`config.mk`:
```
export PLATFORM = asap7
export DESIGN_NAME = keypad_scanner_flat
export DESIGN_NICKNAME = d
export VERILOG_FILES = /design/src/rtl/keypad_pkg.sv /design/src/rtl/keypad_scanner_if.sv /design/src/rtl/row_synchronizer.sv /design/src/rtl/keypad_scanner.sv /design/src/flat_wrapper.sv
export SDC_FILE = /design/constraint.sdc
export NUM_CORES = 1
export LEC_CHECK = 0
export BUFFER_PORTS_ARGS = -buffer_cell BUFx4_ASAP7_75t_R
export CAP_MARGIN = 20
export CORE_MARGIN = 1.5
export CORE_UTILIZATION = 40
export CORNER = BC
export CTS_BUF_LIST = BUFx16f_ASAP7_75t_R
export CTS_CLUSTER_DIAMETER = 5
export CTS_CLUSTER_SIZE = 12
export DETAILED_ROUTE_END_ITERATION = 7
export PLACE_DENSITY = 0.64
export SETUP_SLACK_MARGIN = 40.0
export SLEW_MARGIN = 20
export SYNTH_ARGS = -nofsm -noshare
export SYNTH_HDL_FRONTEND = slang
export SYNTH_SLANG_ARGS = --single-unit
```
`constraint.sdc`:
```
# times in ps, capacitances in fF
create_clock -name clk -period 547 [get_ports clk]
set_input_delay 82.05 -clock clk [delete_from_list [all_inputs] [get_ports clk]]
set_output_delay 82.05 -clock clk [all_outputs]
set_load 1 [all_outputs]
```
`src/rtl/keypad_pkg.sv`:
```
// Shared constants, key-code table and press-FSM state type for the 4x4 keypad scanner.
package keypad_pkg;

  localparam int unsigned ROWS = 4;
  localparam int unsigned COLS = 4;

  // Indexed by row*4 + col; entry 0 is row 0 / col 0.
  localparam logic [15:0][3:0] KEY_TABLE = {
    4'hD, 4'hE, 4'hF, 4'h0,
    4'hC, 4'h9, 4'h8, 4'h7,
    4'hB, 4'h6, 4'h5, 4'h4,
    4'hA, 4'h3, 4'h2, 4'h1
  };

  typedef enum logic [1:0] {
    StReleased,
    StDebPress,
    StPressed,
    StDebRelease
  } press_state_e;

  function automatic logic [3:0] key_code_of(logic [3:0] idx);
    return KEY_TABLE[idx];
  endfunction

endpackage

```
`src/rtl/keypad_scanner_if.sv`:
```
// Key stream from the scanner to its consumer: code/valid/ready handshake plus status flags.
interface keypad_scanner_if;
  logic [3:0] key_code;
  logic       key_valid;
  logic       key_ready;
  logic       key_held;
  logic       overrun;

  modport master (
    output key_code,
    output key_valid,
    output key_held,
    output overrun,
    input  key_ready
  );

  modport slave (
    input  key_code,
    input  key_valid,
    input  key_held,
    input  overrun,
    output key_ready
  );
endinterface

```
`src/rtl/row_synchronizer.sv`:
```
// Two-flop synchronizer for the asynchronous, active-low keypad row lines; resets to idle (1111).
module row_synchronizer (
  input  logic       clk_i,
  input  logic       rst_ni,
  input  logic [3:0] row_n_i,
  output logic [3:0] row_n_o
);

  logic [3:0] meta_q;
  logic [3:0] sync_q;

  always_ff @(posedge clk_i or negedge rst_ni) begin
    if (!rst_ni) begin
      meta_q <= 4'b1111;
      sync_q <= 4'b1111;
    end else begin
      meta_q <= row_n_i;
      sync_q <= meta_q;
    end
  end

  assign row_n_o = sync_q;

endmodule

```
`src/rtl/keypad_scanner.sv`:
```
// 4x4 keypad scanner: column strobing, per-scan debounce FSM and a one-entry key buffer.
// Optional auto-repeat while a key is held is enabled by defining KEYPAD_REPEAT_EN.
module keypad_scanner
  import keypad_pkg::*;
#(
  parameter int unsigned SCAN_DIV       = 100_000,
  parameter int unsigned DEBOUNCE_SCANS = 4,
  parameter int unsigned REPEAT_DELAY   = 125,
  parameter int unsigned REPEAT_PERIOD  = 25
) (
  input  logic              clk,
  input  logic              reset_n,
  output logic [3:0]        col_n,
  input  logic [3:0]        row_n,
  keypad_scanner_if.master  key_if
);

  localparam int unsigned      DivW     = $clog2(SCAN_DIV);
  localparam logic [DivW-1:0]  DivLast  = DivW'(SCAN_DIV - 1);
  localparam logic [15:0]      DebScans = 16'(DEBOUNCE_SCANS);

  logic [3:0]      row_sync;
  logic [DivW-1:0] div_q, div_d;
  logic [1:0]      col_q, col_d;
  logic [15:0]     snap_q, snap_d;
  press_state_e    state_q, state_d;
  logic [15:0]     cnt_q, cnt_d, cnt_inc;
  logic [3:0]      key_q, key_d;
  logic [3:0]      code_q, code_d;
  logic            valid_q, valid_d;
  logic            held_q, held_d;
  logic            overrun_q, overrun_d;

  logic            sample, scan_end;
  logic            cand_valid, same_key, emit, xfer;
  logic [3:0]      cand_idx, bit_idx;

`ifdef KEYPAD_REPEAT_EN
  localparam logic [15:0] RepDelay  = 16'(REPEAT_DELAY);
  localparam logic [15:0] RepPeriod = 16'(REPEAT_PERIOD);
  logic [15:0] rep_cnt_q, rep_cnt_d, rep_inc;
  logic        rep_again_q, rep_again_d;
`else
  logic unused_repeat_cfg;
  assign unused_repeat_cfg = ^{REPEAT_DELAY, REPEAT_PERIOD};
`endif

  row_synchronizer u_row_sync (
    .clk_i   (clk),
    .rst_ni  (reset_n),
    .row_n_i (row_n),
    .row_n_o (row_sync)
  );

  // Column dwell counter and snapshot capture; evaluation shares the last sample cycle.
  always_comb begin
    sample   = (div_q == DivLast);
    scan_end = sample && (col_q == 2'd3);
    div_d    = sample ? '0 : div_q + 1'b1;
    col_d    = sample ? col_q + 2'd1 : col_q;
    snap_d   = snap_q;
    bit_idx  = '0;
    if (sample) begin
      for (int r = 0; r < ROWS; r++) begin
        bit_idx         = {2'(r), col_q};
        snap_d[bit_idx] = ~row_sync[2'(r)];
      end
    end
    cand_valid = ($countones(snap_d) == 1);
    cand_idx   = '0;
    for (int i = 0; i < 16; i++) begin
      if (snap_d[4'(i)]) cand_idx = 4'(i);
    end
  end

  always_comb begin
    state_d  = state_q;
    cnt_d    = cnt_q;
    key_d    = key_q;
    emit     = 1'b0;
    same_key = cand_valid && (cand_idx == key_q);
    cnt_inc  = cnt_q + 16'd1;
`ifdef KEYPAD_REPEAT_EN
    rep_cnt_d   = rep_cnt_q;
    rep_again_d = rep_again_q;
    rep_inc     = rep_cnt_q + 16'd1;
`endif
    if (scan_end) begin
      unique case (state_q)
        StReleased: begin
          if (cand_valid) begin
            key_d = cand_idx;
            cnt_d = 16'd1;
            if (DebScans <= 16'd1) begin
              state_d = StPressed;
              emit    = 1'b1;
            end else begin
              state_d = StDebPress;
            end
          end
        end
        StDebPress: begin
          if (same_key) begin
            cnt_d = cnt_inc;
            if (cnt_inc >= DebScans) begin
              state_d = StPressed;
              emit    = 1'b1;
            end
          end else begin
            state_d = StReleased;
          end
        end
        StPressed: begin
          if (same_key) begin
`ifdef KEYPAD_REPEAT_EN
            if (rep_inc >= (rep_again_q ? RepPeriod : RepDelay)) begin
              emit        = 1'b1;
              rep_cnt_d   = '0;
              rep_again_d = 1'b1;
            end else begin
              rep_cnt_d = rep_inc;
            end
`endif
          end else begin
            cnt_d   = 16'd1;
            state_d = (DebScans <= 16'd1) ? StReleased : StDebRelease;
          end
        end
        StDebRelease: begin
          if (same_key) begin
            state_d = StPressed;
          end else begin
            cnt_d = cnt_inc;
            if (cnt_inc >= DebScans) state_d = StReleased;
          end
        end
        default: state_d = StReleased;
      endcase
`ifdef KEYPAD_REPEAT_EN
      // Any scan that is not a continued hold restarts the repeat schedule.
      if (!(state_q == StPressed && state_d == StPressed)) begin
        rep_cnt_d   = '0;
        rep_again_d = 1'b0;
      end
`endif
    end
  end

  // One-entry buffer: a new key may replace the old one only in a transfer cycle.
  always_comb begin
    xfer      = valid_q && key_if.key_ready;
    code_d    = code_q;
    valid_d   = valid_q;
    overrun_d = 1'b0;
    if (emit) begin
      if (!valid_q || xfer) begin
        code_d  = key_code_of(key_d);
        valid_d = 1'b1;
      end else begin
        overrun_d = 1'b1;
      end
    end else if (xfer) begin
      valid_d = 1'b0;
    end
    held_d = (state_d == StPressed) || (state_d == StDebRelease);
  end

  always_ff @(posedge clk or negedge reset_n) begin
    if (!reset_n) begin
      div_q       <= '0;
      col_q       <= '0;
      snap_q      <= '0;
      state_q     <= StReleased;
      cnt_q       <= '0;
      key_q       <= '0;
      code_q      <= '0;
      valid_q     <= 1'b0;
      held_q      <= 1'b0;
      overrun_q   <= 1'b0;
`ifdef KEYPAD_REPEAT_EN
      rep_cnt_q   <= '0;
      rep_again_q <= 1'b0;
`endif
    end else begin
      div_q       <= div_d;
      col_q       <= col_d;
      snap_q      <= snap_d;
      state_q     <= state_d;
      cnt_q       <= cnt_d;
      key_q       <= key_d;
      code_q      <= code_d;
      valid_q     <= valid_d;
      held_q      <= held_d;
      overrun_q   <= overrun_d;
`ifdef KEYPAD_REPEAT_EN
      rep_cnt_q   <= rep_cnt_d;
      rep_again_q <= rep_again_d;
`endif
    end
  end

  assign col_n            = ~(4'b0001 << col_q);
  assign key_if.key_code  = code_q;
  assign key_if.key_valid = valid_q;
  assign key_if.key_held  = held_q;
  assign key_if.overrun   = overrun_q;

endmodule

```
`src/flat_wrapper.sv`:
```
// flat-port wrapper written by rule: the top's interface ports become plain ports
module keypad_scanner_flat import keypad_pkg::*;
#(
  parameter int unsigned SCAN_DIV       = 100_000,
  parameter int unsigned DEBOUNCE_SCANS = 4,
  parameter int unsigned REPEAT_DELAY   = 125,
  parameter int unsigned REPEAT_PERIOD  = 25
)
  (clk, reset_n, col_n, row_n, key_if_key_code, key_if_key_valid, key_if_key_held, key_if_overrun, key_if_key_ready);
  keypad_scanner_if key_if_i ();
  input  logic clk;
  input  logic reset_n;
  output logic [3:0] col_n;
  input  logic [3:0] row_n;
  output wire logic [$bits(key_if_i.key_code)-1:0] key_if_key_code;
  output wire logic [$bits(key_if_i.key_valid)-1:0] key_if_key_valid;
  output wire logic [$bits(key_if_i.key_held)-1:0] key_if_key_held;
  output wire logic [$bits(key_if_i.overrun)-1:0] key_if_overrun;
  input wire logic [$bits(key_if_i.key_ready)-1:0] key_if_key_ready;
  assign key_if_key_code = key_if_i.key_code;
  assign key_if_key_valid = key_if_i.key_valid;
  assign key_if_key_held = key_if_i.key_held;
  assign key_if_overrun = key_if_i.overrun;
  assign key_if_i.key_ready = key_if_key_ready;
  keypad_scanner #(.SCAN_DIV(SCAN_DIV), .DEBOUNCE_SCANS(DEBOUNCE_SCANS), .REPEAT_DELAY(REPEAT_DELAY), .REPEAT_PERIOD(REPEAT_PERIOD)) u_core (.clk(clk), .reset_n(reset_n), .col_n(col_n), .row_n(row_n), .key_if(key_if_i));
endmodule
```
**Word level (Yosys, flattened, before mapping)**

Memory sizes are Yosys's and may differ from the RTL's. A register that Yosys moved wholly into a read port is not among the register bits.
Index checks and enable logic that the tools add are counted.

- Register bits after elaboration: 64
- Input bits: 7
- Memories kept: 1
- ROM bits: 64
- Output and inout port bits: 11

Memory list:

| name | depth | bits a word | read ports | clocked after memory_dff | wr ports | RTL line | source |
|---|---|---|---|---|---|---|---|
| (no name shown) | 16 | 4 | 1 | 1 | 0 | keypad_pkg.sv:23 | `return KEY_TABLE[idx];` |

- Shift operators: 1
- Reductions and logical operators: 16
- Multiplexer cells: 46
- Equality and inequality tests: 14
- $lt $le $gt $ge: 9
- $add $sub $neg: 18
- Bitwise operators: 3

Operator list:

| cell | number |
|---|---|
| $add 32x32->32 | 7 |
| $mux 16 | 5 |
| $bwmux 16 | 4 |
| $pmux 16 s4 | 1 |
| $eq 32x2->1 const B | 1 |
| $mux 2 | 9 |
| $add 17x1->17 const B | 1 |
| $eq 17x17->1 const B | 1 |
| $mux 17 | 1 |
| $add 1x1->2 | 8 |
| $add 16x1->16 const B | 1 |
| $ge 16x3->1 const B | 1 |
| $mux 1 | 14 |
| $mux 3 | 4 |
| $mux 4 | 3 |
| $eq 2x2->1 const B | 5 |
| $lt 4x5->1 const B | 2 |
| $demux 1 s2 | 4 |
| $ge 4x1->1 const B | 2 |
| $pmux 2 s4 | 1 |
| $logic_and 1x1->1 | 7 |
| $ne 2x2->1 const B | 3 |
| $lt 2x5->1 const B | 1 |
| $lt 3x5->1 const B | 1 |
| other kinds (15) | 20 |

**Longest topological paths before layout**

Gate-level depths: netlist of run 1.

- Word-level depth: 23
- Gate-level depth with buffers: 22

**Modules after synthesis**

A second synthesis of run 1 with hierarchy kept.

- Cell total of the unflattened synthesis: 425
- Area, all modules: 60.667 µm²

Modules (own cells, without submodules):

| module | times used | area each (µm²) | sequential area each (µm²) | cells an instance |
|---|---|---|---|---|
| keypad_scanner | 1 | 57.008 | 23.882 | 408 |
| row_synchronizer | 1 | 3.660 | 3.033 | 17 |

**Worst setup path before layout of run 1**

OpenSTA, ideal clock, no wires.

- Kind: register -> register
- Start point: register u_core.div_q[0]
- End point: register u_core.cnt_q[7]
- Slack: -2.4 ps
- Stages on the path, launching flop included: 19
- Buffers on the path: 1
- Arrival: 534.7 ps
- Required time: 532.3 ps
- Cell sequence: DFFASRHQNx1 OR5x1 OR5x2 OR4x1 INVx1 AOI21x1 XNOR2x2 FAx1 AO21x1 AO221x1 AO21x1 AOI211x1 OA211x2 NAND2x2 NOR3x1 AO21x1 AND4x1 BUFx3 AO22x2

- Elaborated cells on any way between the ends: 33
- Classes of those cells: add/sub (15); eq/ne (7); mux (8); reduce/logical (3)

RTL lines:

| item | RTL line | source |
|---|---|---|
| from (decl) | keypad_scanner.sv:23 | `logic [DivW-1:0] div_q, div_d;` |
| from (signal assigned) | keypad_scanner.sv:185 | `div_q <= div_d;` |
| $eq 17x17->1 * | keypad_scanner.sv:57 | `sample = (div_q == DivLast);` |
| $mux 16 * | keypad_scanner.sv:63 | `if (sample) begin` |
| via u_core.snap_d[13] | keypad_scanner.sv:25 | `logic [15:0] snap_q, snap_d;` |
| $add 1x1->2 (implied by the code) * | keypad_scanner.sv:69 | `cand_valid = ($countones(snap_d) == 1);` |
| $add 32x32->32 (implied by the code) * (3 in a row) | keypad_scanner.sv:69 |  |
| $eq 32x2->1 * | keypad_scanner.sv:69 |  |
| $logic_and 1x1->1 | keypad_scanner.sv:81 | `same_key = cand_valid && (cand_idx == key_q);` |
| $ne 2x2->1 (no line) or $ne 2x1->1 (tied branches) | n/a |  |
| $reduce_and 5->1 (no line) * | n/a |  |
| to (signal assigned) | keypad_scanner.sv:189 | `cnt_q <= cnt_d;` |
| to (decl) | keypad_scanner.sv:27 | `logic [15:0] cnt_q, cnt_d, cnt_inc;` |

Mark *: on every way through the listed nets, which the timed path passes. The rest lies on a longest branch.
A chain may end at the register's enable or synchronous reset.

**Final worst setup path of run 1**

- Start point: register u_core.div_q[2]
- End point: register u_core.cnt_q[3]

- Longest elaborated chain between the ends: 13
- Elaborated cells on any way between the ends: 33
- Classes of those cells: add/sub (15); eq/ne (7); mux (8); reduce/logical (3)

RTL lines:

| item | RTL line |
|---|---|
| $eq 17x17->1 * | keypad_scanner.sv:57 |
| branches (longest 11 deep; another with $add 32x32->32) | n/a |
| $reduce_and 5->1 (no line) * | n/a |

Mark *: on every way between the ends.

==> results.toml, run 1 <==
[clock_network]
clock_sinks = 67
clkLatencyLatePin_ps = 38
htree_num_levels = 3
clkTransAtPathRegs_ps = 9
cts_buffers = 9
clockBufferDepth = 2
root_buffer = "BUFx16f"
tritoncts = "built"

[flow_run]
cap_violations = 0

[route]
dr.pass1.iters = 3
drcViolationCount = 0
vias_per_cell = 6.57
dr_total_vias = 4487
drt_iter0_drc = 139
wl_um = 1180
ant_nets = 0
wl_m3_um = 572
wl_per_cell_um = 1.73
wirelength_m2_um = 500
dr_wl_m4_um = 93

[power_and_ir_drop]
power.share.combinational_pct = 2.5
p_clk_share_pct = 68.0
p_int_uw = 266
irDropWorstVdd_v = 0.00242
power.switching_uw = 103
p_seq_share_pct = 29.5
switching_share_pct = 28.0
powerDensity_mw_per_mm2 = 4700
power_leakage_uw = 0.0468

[timing]
relSlewSlack_pct = 50.1
finalSetupViolations = 0
skew_ps = 2.84
rsz0062_at_grt = "yes"
finalWorstSetupSlack_ps = 47.1
final-max-slew-violation-count = 0
tightest_slew_ps = 160
finalCritPeriodShare_pct = 91.4
max_freq_ghz = 2.00
min_period_ps = 500
hold_violations = 0

[worst_setup_path]
critPathArrivalTime_ps = 522
crit_chain = "OR5x1 -> OR5x2 -> OR5x1 -> NAND2x1 -> AND3x4 -> FAx1 -> INVx1 -> OR3x1 -> AO21x1 -> AO221x1 -> AO21x1 -> AOI211x1 -> OA211x2 -> NAND2x2 -> NOR3x1 -> AO21x1 -> AND4x2 -> AO22x2"
start_kind = "flip-flop"
startpoint = "u_core.div_q[2]"
critPathBufInv = 1
reg2reg_from = "u_core.div_q[2]"
critPathKind = "flip-flop to flip-flop"
cp_top_family = "simple AND/OR/NAND/NOR gates"
slowest_delay_ps = 47
cpMaxStageDelayCell = "OR5x2"
ff2ff_setup_slack_ps = 47
crit_required_ps = 569
end_kind = "flip-flop"
cp_max_fo = 8
r2r_end = "u_core.cnt_q[3]"
crit_top_cell = "AO21x1"
ff2ff_path_depth = 18

[synthesis]
ys_top_cells_by_area = "DFFASRHQNx1, OR3x1, AND2x2"
synth_seq_cells = 67
synth_top_area_share_pct = 38.0
synth_area_um2 = 66.8
syn_inst = 488
ys_warn_count = 1
avgSynthCellArea_um2 = 0.137
synth_area_leader_cell = "DFFASRHQNx1"
ys_types = 43
async_flop_share_pct = 100
ys.flop_type = "DFFASRHQNx1"
yosysSeqAreaShare_pct = 38.0

[worst_hold_path]
hp-class = "flip-flop to flip-flop"
hold_depth = 1
min_from = "u_core.u_row_sync.meta_q[0]"
min_to = "u_core.u_row_sync.row_n_o[0]"

[global_routing]
grt_max_degree = 68
grtUsagem4_pct = 2.36
grt_util_m2_pct = 13.9
grt_busiest_layer = "M2"
grt_usage_pct = 6.01
m3_usage_pct = 11.9
grt_pass1_vias = 4199
grt_pass1_wl_um = 1970
overflow = 0

[final_layout]
area_growth_pct = 17.7
seq_area_um2 = 25.4
nets = 597
fin_cells = 683
layout_common_cells = "DFFASRHQNx1, TIEHIx1, INVx1"
fillers = 825
multi_input_area_um2 = 37.2
drive_gt1_share_pct = 31.9
diodes = 0

[placement]
place_congestion = 0.549
dp.final_hpwl_um = 868
dp_cells = 654
pre_cts_slack_ps = -21.0
io_buffers = 15

[floorplanning]
fp-row-count = 47
dieArea_um2 = 254
ios = 18
start_util_pct = 40.8
die-width_um = 15.9
core_area_um2 = 164
die_y_um = 15.9

[run_status]
run_status = "finished, final reports clean"
==> worst max path at each step <==
stage,to,slack [ps],depth (start not counted)
after floorplan,u_core.cnt_q[12],11,17
after global placement,u_core.cnt_q[7],-16,17
after detailed placement,u_core.cnt_q[7],-21,17
after CTS,u_core.cnt_q[3],41,18
after global routing,u_core.cnt_q[6],32,18
final,u_core.cnt_q[3],47,18
==> stage by stage <==
| stage | hold WS (ps) | total power (uW) | TNS, ps | utilization [%] | instance area (um2) |
|---|---|---|---|---|---|
| after floorplan | 30.8 | 116 | 0 | - | 70.0 |
| after detailed placement | 31.1 | 120 | -231 | 44.9 | 73.5 |
| after CTS | 31.4 | 373 | 0 | 47.4 | 77.7 |
| after global routing | 32.3 | 380 | 0 | 48.0 | 78.6 |
| after global placement | 31.1 | 120 | -156 | 44.9 | 73.5 |
| final | 31.6 | 369 | 0 | 48.0 | 78.6 |
==> state kept, by name (all words and copies together) (netlist names) <==
name and cells:
u_core.key_if.overrun 1, u_core.u_row_sync.row_n_o 2, u_core.snap_q 16, u_core.key_if.key_held 1
u_core.div_q 17, u_core.cnt_q 16, u_core.key_q 4, u_core.key_if.key_valid 1
u_core.col_q 2, u_core.state_q 1, u_core.key_if.key_code 4, u_core.u_row_sync.meta_q 2
==> power by group through the flow <==
stage | logic (uW) | registers (uW) | clock network (uW)
final | 9.38 | 109 | 251
after global routing | 10.3 | 109 | 261
after floorplan | 5.52 | 110 | 0
after CTS | 9.29 | 109 | 254
after detailed placement | 9.30 | 111 | 0
after global placement | 9.24 | 111 | 0
==> synthesized netlist by cell type (5+ instances only) <==
master	n
OR2x2	12
XNOR2x2	18
XOR2x2	7
BUFx3	5
AO21x1	22
OA21x2	17
OR4x1	15
AO31x2	5
NAND2x1	19
AND4x1	10
AO22x2	11
AND3x1	23
OR3x1	37
NOR2x1	34
AND2x2	36
DFFASRHQNx1	67
OR5x1	7
FAx1	6
AOI21x1	12
OAI21x1	13
BUFx2	14
INVx1	63
==> routing by layer <==
layer  share of wire [%]  up-vias
M1                     -     1761
M2                    42     2563
M3                    48      150
M4                   7.9       13
M5                   1.2        0
M6                     0        0
M7                     0        -
==> cell families after synthesis <==
| family | Yosys count | share of synthesized area, % |
|---|---|---|
| AOI/OAI and AO/OA | 92 | 16.6 |
| adders and majority gates | 7 | 2.03 |
| DFF | 67 | 38.0 |
| buffers and inverters | 86 | 7.07 |
| and+or+nand+nor | 207 | 29.4 |
| other | 1 | 0.0655 |
| xor gates and xnor gates | 28 | 6.79 |
==> worst register-to-register path: cells and delay by family, from the launching register on <==
| family | cells | stage delay (ps) |
|---|---|---|
| fa+ha+maj | 1 | 28 |
| buf+inv | 1 | 14 |
| compound gates | 7 | 138 |
| simple gates | 9 | 262 |
| flops | 1 | 42 |
==> cell type report <==
type,count,area share [%]
flip-flops and latches,67,32.3
tie cells,67,3.73
repair buffers,40,4.80
well taps,94,3.49
clock buffers,9,3.67
clock inverters,7,1.04
inverters,64,3.62
multi-input cells,335,47.4
==> what timing repair did <==
| action | CTS | global route |
|---|---|---|
| hold endpoints to repair | 0 | 0 |
| cloned | 1 | 0 |
| setup endpoints to repair | 24 | 17 |
| setup buffers | 4 | 8 |
| hold buffers | 0 | 0 |
| pin swaps | 4 | 17 |
| gates resized for setup | 4 | 7 |
No activity file was read; power rests on OpenSTA's default activity.
==> inputs of run 2 (changes only) <==
--- a/config.mk
+++ b/config.mk
@@ -14,7 +14,7 @@
 export CTS_CLUSTER_DIAMETER = 5
 export CTS_CLUSTER_SIZE = 12
 export DETAILED_ROUTE_END_ITERATION = 7
-export PLACE_DENSITY = 0.64
+export PLACE_DENSITY = 0.62
 export SETUP_SLACK_MARGIN = 40.0
 export SLEW_MARGIN = 20
 export SYNTH_ARGS = -nofsm -noshare
==> results.toml, run 2 (synthesis results as in run 1) <==
[clock_network]
htree_num_levels = 3
clkTransAtPathRegs_ps = 8
clock_sinks = 67
tritoncts = "built"
clkLatencyLatePin_ps = 40
cts_buffers = 9
cts_hold_buffers = 0
root_buffer = "BUFx16f"
clockBufferDepth = 2

[worst_setup_path]
crit_required_ps = 569
ff2ff_setup_slack_ps = 39
reg2reg_from = "u_core.div_q[4]"
start_kind = "flip-flop"
slowest_delay_ps = 42
cp_max_fo = 6
crit_chain = "OR5x1 -> OR5x2 -> BUFx3 -> OR5x1 -> NAND2x1 -> AND3x2 -> FAx1 -> INVx1 -> OR3x1 -> AO21x1 -> AO221x1 -> AO21x1 -> AOI211x1 -> OA211x2 -> NAND2x2 -> NOR3x1 -> AO21x2 -> AND4x2 -> AO22x1"
critPathArrivalTime_ps = 530
ff2ff_path_depth = 19
r2r_end = "u_core.cnt_q[11]"
critPathBufInv = 2
crit_cells = 19
cpMaxStageDelayCell = "DFFASRHQNx1"
cp_top_family = "simple AND/OR/NAND/NOR gates"
end_kind = "flip-flop"
critPathKind = "flip-flop to flip-flop"

[final_layout]
fillers = 793
largest_register = "u_core.div_q"
reg_top3 = "u_core.div_q: 17 flops, u_core.cnt_q: 16 flops, u_core.snap_q: 16 flops"
diodes = 0
seq_area_um2 = 25.4
multi_input_area_um2 = 37.1
largest_reg_flops = 17
area_growth_pct = 19.5
drive_gt1_share_pct = 33.8
nets = 615
layout_common_cells = "DFFASRHQNx1, TIEHIx1, INVx1"
fin_util_pct = 48.8

[power_and_ir_drop]
powerDensity_mw_per_mm2 = 4560
irDropWorstVdd_v = 0.00197
p_clk_share_pct = 67.5
power.switching_uw = 100
switching_share_pct = 27.5
power.share.combinational_pct = 2.6
p_seq_share_pct = 29.9
power_leakage_uw = 0.0492
p_int_uw = 264

[global_routing]
grt_usage_pct = 6.22
grt_max_degree = 68
overflow = 0
grt_pass1_vias = 4432
grt_pass1_wl_um = 2040

[timing]
relSlewSlack_pct = 56.7
skew_ps = 5.46
hold_violations = 0
tns_ps = 0
min_period_ps = 508
finalCritPeriodShare_pct = 92.8
tightest_slew_ps = 138
rsz0062_at_grt = "yes"
final-max-slew-violation-count = 0
finalSetupViolations = 0
max_freq_ghz = 1.97

[worst_hold_path]
min_to = "u_core.u_row_sync.row_n_o[0]"
hp-class = "flip-flop to flip-flop"
min_from = "u_core.u_row_sync.meta_q[0]"
hold_depth = 1

[route]
drcViolationCount = 0
dr.pass1.iters = 4
wl_um = 1240
vias_per_cell = 6.65
ant_nets = 0
drt_iter0_drc = 101
dr_total_vias = 4663
wl_per_cell_um = 1.76

[floorplanning]
fp-row-count = 47
start_util_pct = 40.8
dieArea_um2 = 254
core_area_um2 = 164
ios = 18
die-width_um = 15.9
die_y_um = 15.9

[placement]
dp.final_hpwl_um = 894
io_buffers = 15
place_congestion = 0.568

[run_status]
run_status = "finished, final reports clean"

[flow_run]
cap_violations = 0
run 2: cell types whose count changed in the layout (fill, tap and decap cells not counted), sizes merged:
cell     delta
BUF        +18
CKINVDC     -1
INV         +1
run 2: cell type report:
type,count,area share [%]
clock buffer,9,3.62
tie,67,3.67
inverter,64,3.56
clock inverter,7,0.657
sequential,67,31.8
multi-input combinational,335,46.5
tap,94,3.43
timing repair buffer,58,6.77
run 2: through the flow:
| stage | cell area (um2) | std cells | setup WS [ps] | hold WS [ps] | total power (uW) |
|---|---|---|---|---|---|
| finish | 79.9 | 701 | 39.5 | 29.5 | 364 |
| global route | 79.9 | 701 | 23.3 | 30.6 | 374 |
| CTS | 78.8 | 689 | 39.9 | 30.1 | 368 |
| detailed placement | 74.1 | 661 | -13.2 | 31.6 | 120 |
| global placement | 74.1 | 661 | -10.5 | 31.1 | 120 |
| floorplan | 70.0 | 554 | 10.5 | 30.8 | 116 |
run 2: repair_timing:
item	CTS	global route
setup endpoints to repair	22	20
cloned	1	1
gates resized for setup	4	4
setup buffers	11	11
pin swaps	12	22
run 2: routing by layer:
layer / global-route usage, % / vias to the layer above / wire [um]
M5: 1.51 / 0 / 21
M1: - / 1795 / -
M6: 0 / 0 / 0
M7: 0 / - / 0
M3: 12.7 / 178 / 624
M2: 14.0 / 2667 / 500
M4: 2.07 / 23 / 90
run 2: power by group through the flow:
| stage | logic, uW | clock network [uW] | registers (uW) |
|---|---|---|---|
| after floorplan | 5.52 | 0 | 110 |
| after global placement | 9.27 | 0 | 111 |
| after detailed placement | 9.33 | 0 | 111 |
| after CTS | 9.33 | 249 | 109 |
| after global routing | 10.4 | 255 | 109 |
| final | 9.39 | 246 | 109 |
run 2: worst reg2reg max path: stages (launching register included):
cell and delay, ps:
DFFASRHQNx1 42, OR5x1 41, OR5x2 42, BUFx3 18
OR5x1 36, NAND2x1 19, AND3x2 31, FAx1 30
INVx1 14, OR3x1 22, AO21x1 16, AO221x1 22
AO21x1 17, AOI211x1 14, OA211x2 29, NAND2x2 11
NOR3x1 12, AO21x2 21, AND4x2 34, AO22x1 20
run 2: worst max path at each step:
stage | startpoint | endpoint | slack [ps]
2_1_floorplan | u_core.div_q[0] | u_core.cnt_q[12] | 11
3_3_place_gp | u_core.div_q[4] | u_core.cnt_q[7] | -11
3_5_place_dp | u_core.div_q[4] | u_core.cnt_q[7] | -13
4_1_cts | u_core.div_q[1] | u_core.cnt_q[7] | 40
5_1_grt | u_core.div_q[4] | u_core.cnt_q[11] | 23
6_report | u_core.div_q[4] | u_core.cnt_q[11] | 39
==> inputs of run 3 (changes only) <==
--- a/config.mk
+++ b/config.mk
@@ -8,13 +8,13 @@
 export BUFFER_PORTS_ARGS = -buffer_cell BUFx4_ASAP7_75t_R
 export CAP_MARGIN = 20
 export CORE_MARGIN = 1.5
-export CORE_UTILIZATION = 40
+export CORE_UTILIZATION = 24
 export CORNER = BC
 export CTS_BUF_LIST = BUFx16f_ASAP7_75t_R
 export CTS_CLUSTER_DIAMETER = 5
 export CTS_CLUSTER_SIZE = 12
 export DETAILED_ROUTE_END_ITERATION = 7
-export PLACE_DENSITY = 0.62
+export PLACE_DENSITY = 0.43
 export SETUP_SLACK_MARGIN = 40.0
 export SLEW_MARGIN = 20
 export SYNTH_ARGS = -nofsm -noshare
==> constraint.sdc (replaced) <==
# times in ps, capacitances in fF
create_clock -name clk -period 547 [get_ports clk]
set_input_delay 164.1 -clock clk [delete_from_list [all_inputs] [get_ports clk]]
set_output_delay 164.1 -clock clk [all_outputs]
set_load 1 [all_outputs]
==> results.toml, run 3 (synthesis results as in run 1) <==
[worst_setup_path]
cp_max_fo = 6
ff2ff_path_depth = 19
startpoint = "u_core.div_q[4]"
reg2reg_from = "u_core.div_q[4]"
critPathKind = "flip-flop to flip-flop"
critPathArrivalTime_ps = 525
start_kind = "flip-flop"
end_kind = "flip-flop"
crit_required_ps = 570
r2r_end = "u_core.cnt_q[12]"
ff2ff_setup_slack_ps = 45

[final_layout]
largest_reg_flops = 17
drive_gt1_share_pct = 33.2
area_growth_pct = 20.7
reg_top3 = "u_core.div_q: 17 flops, u_core.cnt_q: 16 flops, u_core.snap_q: 16 flops"
largest_register = "u_core.div_q"
fin_util_pct = 29.4
nets = 605
diodes = 0
layout_common_cells = "DFFASRHQNx1, TIEHIx1, INVx1"

[clock_network]
cts_buffers = 9
cts_hold_buffers = 0
clock_sinks = 67
root_buffer = "BUFx16f"
tritoncts = "built"
htree_num_levels = 3
clkLatencyLatePin_ps = 39
clockBufferDepth = 2
clkTransAtPathRegs_ps = 10

[floorplanning]
start_util_pct = 24.4
die-width_um = 19.7
ios = 18
die_y_um = 19.7
fp-row-count = 61
core_area_um2 = 274
dieArea_um2 = 387

[timing]
tns_ps = 0
skew_ps = 3.91
hold_violations = 0
max_freq_ghz = 1.99
finalCritPeriodShare_pct = 91.7
finalSetupViolations = 0
rsz0062_at_grt = "yes"
tightest_slew_ps = 148
final-max-slew-violation-count = 0
min_period_ps = 502
relSlewSlack_pct = 53.9
hold_ws_ps = 31.5

[route]
dr.pass1.iters = 4
dr_wl_m4_um = 62
vias_per_cell = 6.36
wl_um = 1330
wl_m3_um = 656
drcViolationCount = 0
drt_iter0_drc = 49
dr_total_vias = 4570
wl_per_cell_um = 1.85
ant_nets = 0
wirelength_m2_um = 595

[power_and_ir_drop]
power_uw = 378
irDropWorstVdd_v = 0.00242
powerDensity_mw_per_mm2 = 4690
power_leakage_uw = 0.0486

[global_routing]
grt_pass1_wl_um = 2170
grt_max_degree = 68
grt_usage_pct = 4.33
grt_pass1_vias = 4281
overflow = 0

[placement]
dp.final_hpwl_um = 971
io_buffers = 15
place_congestion = 0.553

[worst_hold_path]
hold_depth = 1
hp-class = "flip-flop to flip-flop"
min_from = "u_core.u_row_sync.meta_q[1]"
min_to = "u_core.u_row_sync.row_n_o[1]"

[flow_run]
cap_violations = 0

[run_status]
run_status = "finished, final reports clean"
[run 3: changes by cell type in the layout (fill, tap and decap cells not counted), moves of 2 or more]
cell	change
BUFx3	-13
BUFx6f	+3
CKINVDCx5p33	+2
INVx2	-2
INVx3	-2
INVx5	+2
[run 3: stage by stage]
stage | instance area, um2 | setup WS, ps | cells
after global routing | 80.6 | 29.2 | 719
after floorplan | 70.0 | 10.5 | 554
after global placement | 74.7 | 1.64 | 687
final | 80.6 | 45.3 | 719
after CTS | 80.0 | 37.7 | 713
after detailed placement | 74.7 | -1.00 | 687
[run 3: worst max path at each step]
stage                             to  slack, ps  depth (start not counted)
global placement     u_core.cnt_q[7]          2                         17
CTS                  u_core.cnt_q[7]         38                         19
detailed placement   u_core.cnt_q[7]         -1                         17
finish              u_core.cnt_q[12]         45                         19
global route        u_core.cnt_q[12]         29                         19
floorplan           u_core.cnt_q[12]         11                         17
[run 3: report_power, final]
| group | switching, uW | internal [uW] |
|---|---|---|
| Clock | 101 | 159 |
| Combinational | 8.28 | 1.09 |
| Sequential | 0.991 | 108 |
| Total | 111 | 268 |
[run 3: metal layers]
metal	global-route usage [%]	up-vias	share of wire, %
M7	0	-	0
M6	0	0	0
M1	-	1777	-
M2	10.3	2666	45
M5	1.04	0	1.4
M4	1.31	17	4.7
M3	8.52	110	49
[run 3: critical path, cell delays in order, from the launching register on]
cell and delay (ps):
DFFASRHQNx1 43, OR5x1 40, OR5x2 41, BUFx3 18, OR5x2 40, BUFx6f 17, AND2x4 14, XNOR2x1 21
FAx1 34, BUFx3 18, AO21x1 16, AO221x1 22, AO21x1 17, AOI211x1 13, OA211x2 28, NAND2x2 10
NOR3x1 13, AO21x2 21, AND4x2 35, AO22x2 20
[run 3: layout make-up]
type | count | area [um2]
fillers | 1301 | 193
multi-input cells | 335 | 37.2
flip-flops and latches | 67 | 25.4
repair buffers | 48 | 4.71
well taps | 122 | 3.56
tie cells | 67 | 2.93
clock buffers | 9 | 2.89
inverters | 64 | 2.84
clock inverters | 7 | 1.11
[run 3: timing repair]
item | in CTS | in global routing
setup endpoints to repair | 20 | 20
cloned | 1 | 0
endpoints found under the hold margin | 0 | 0
gates resized for setup | 9 | 3
pin swaps | 9 | 5
setup buffers | 9 | 6
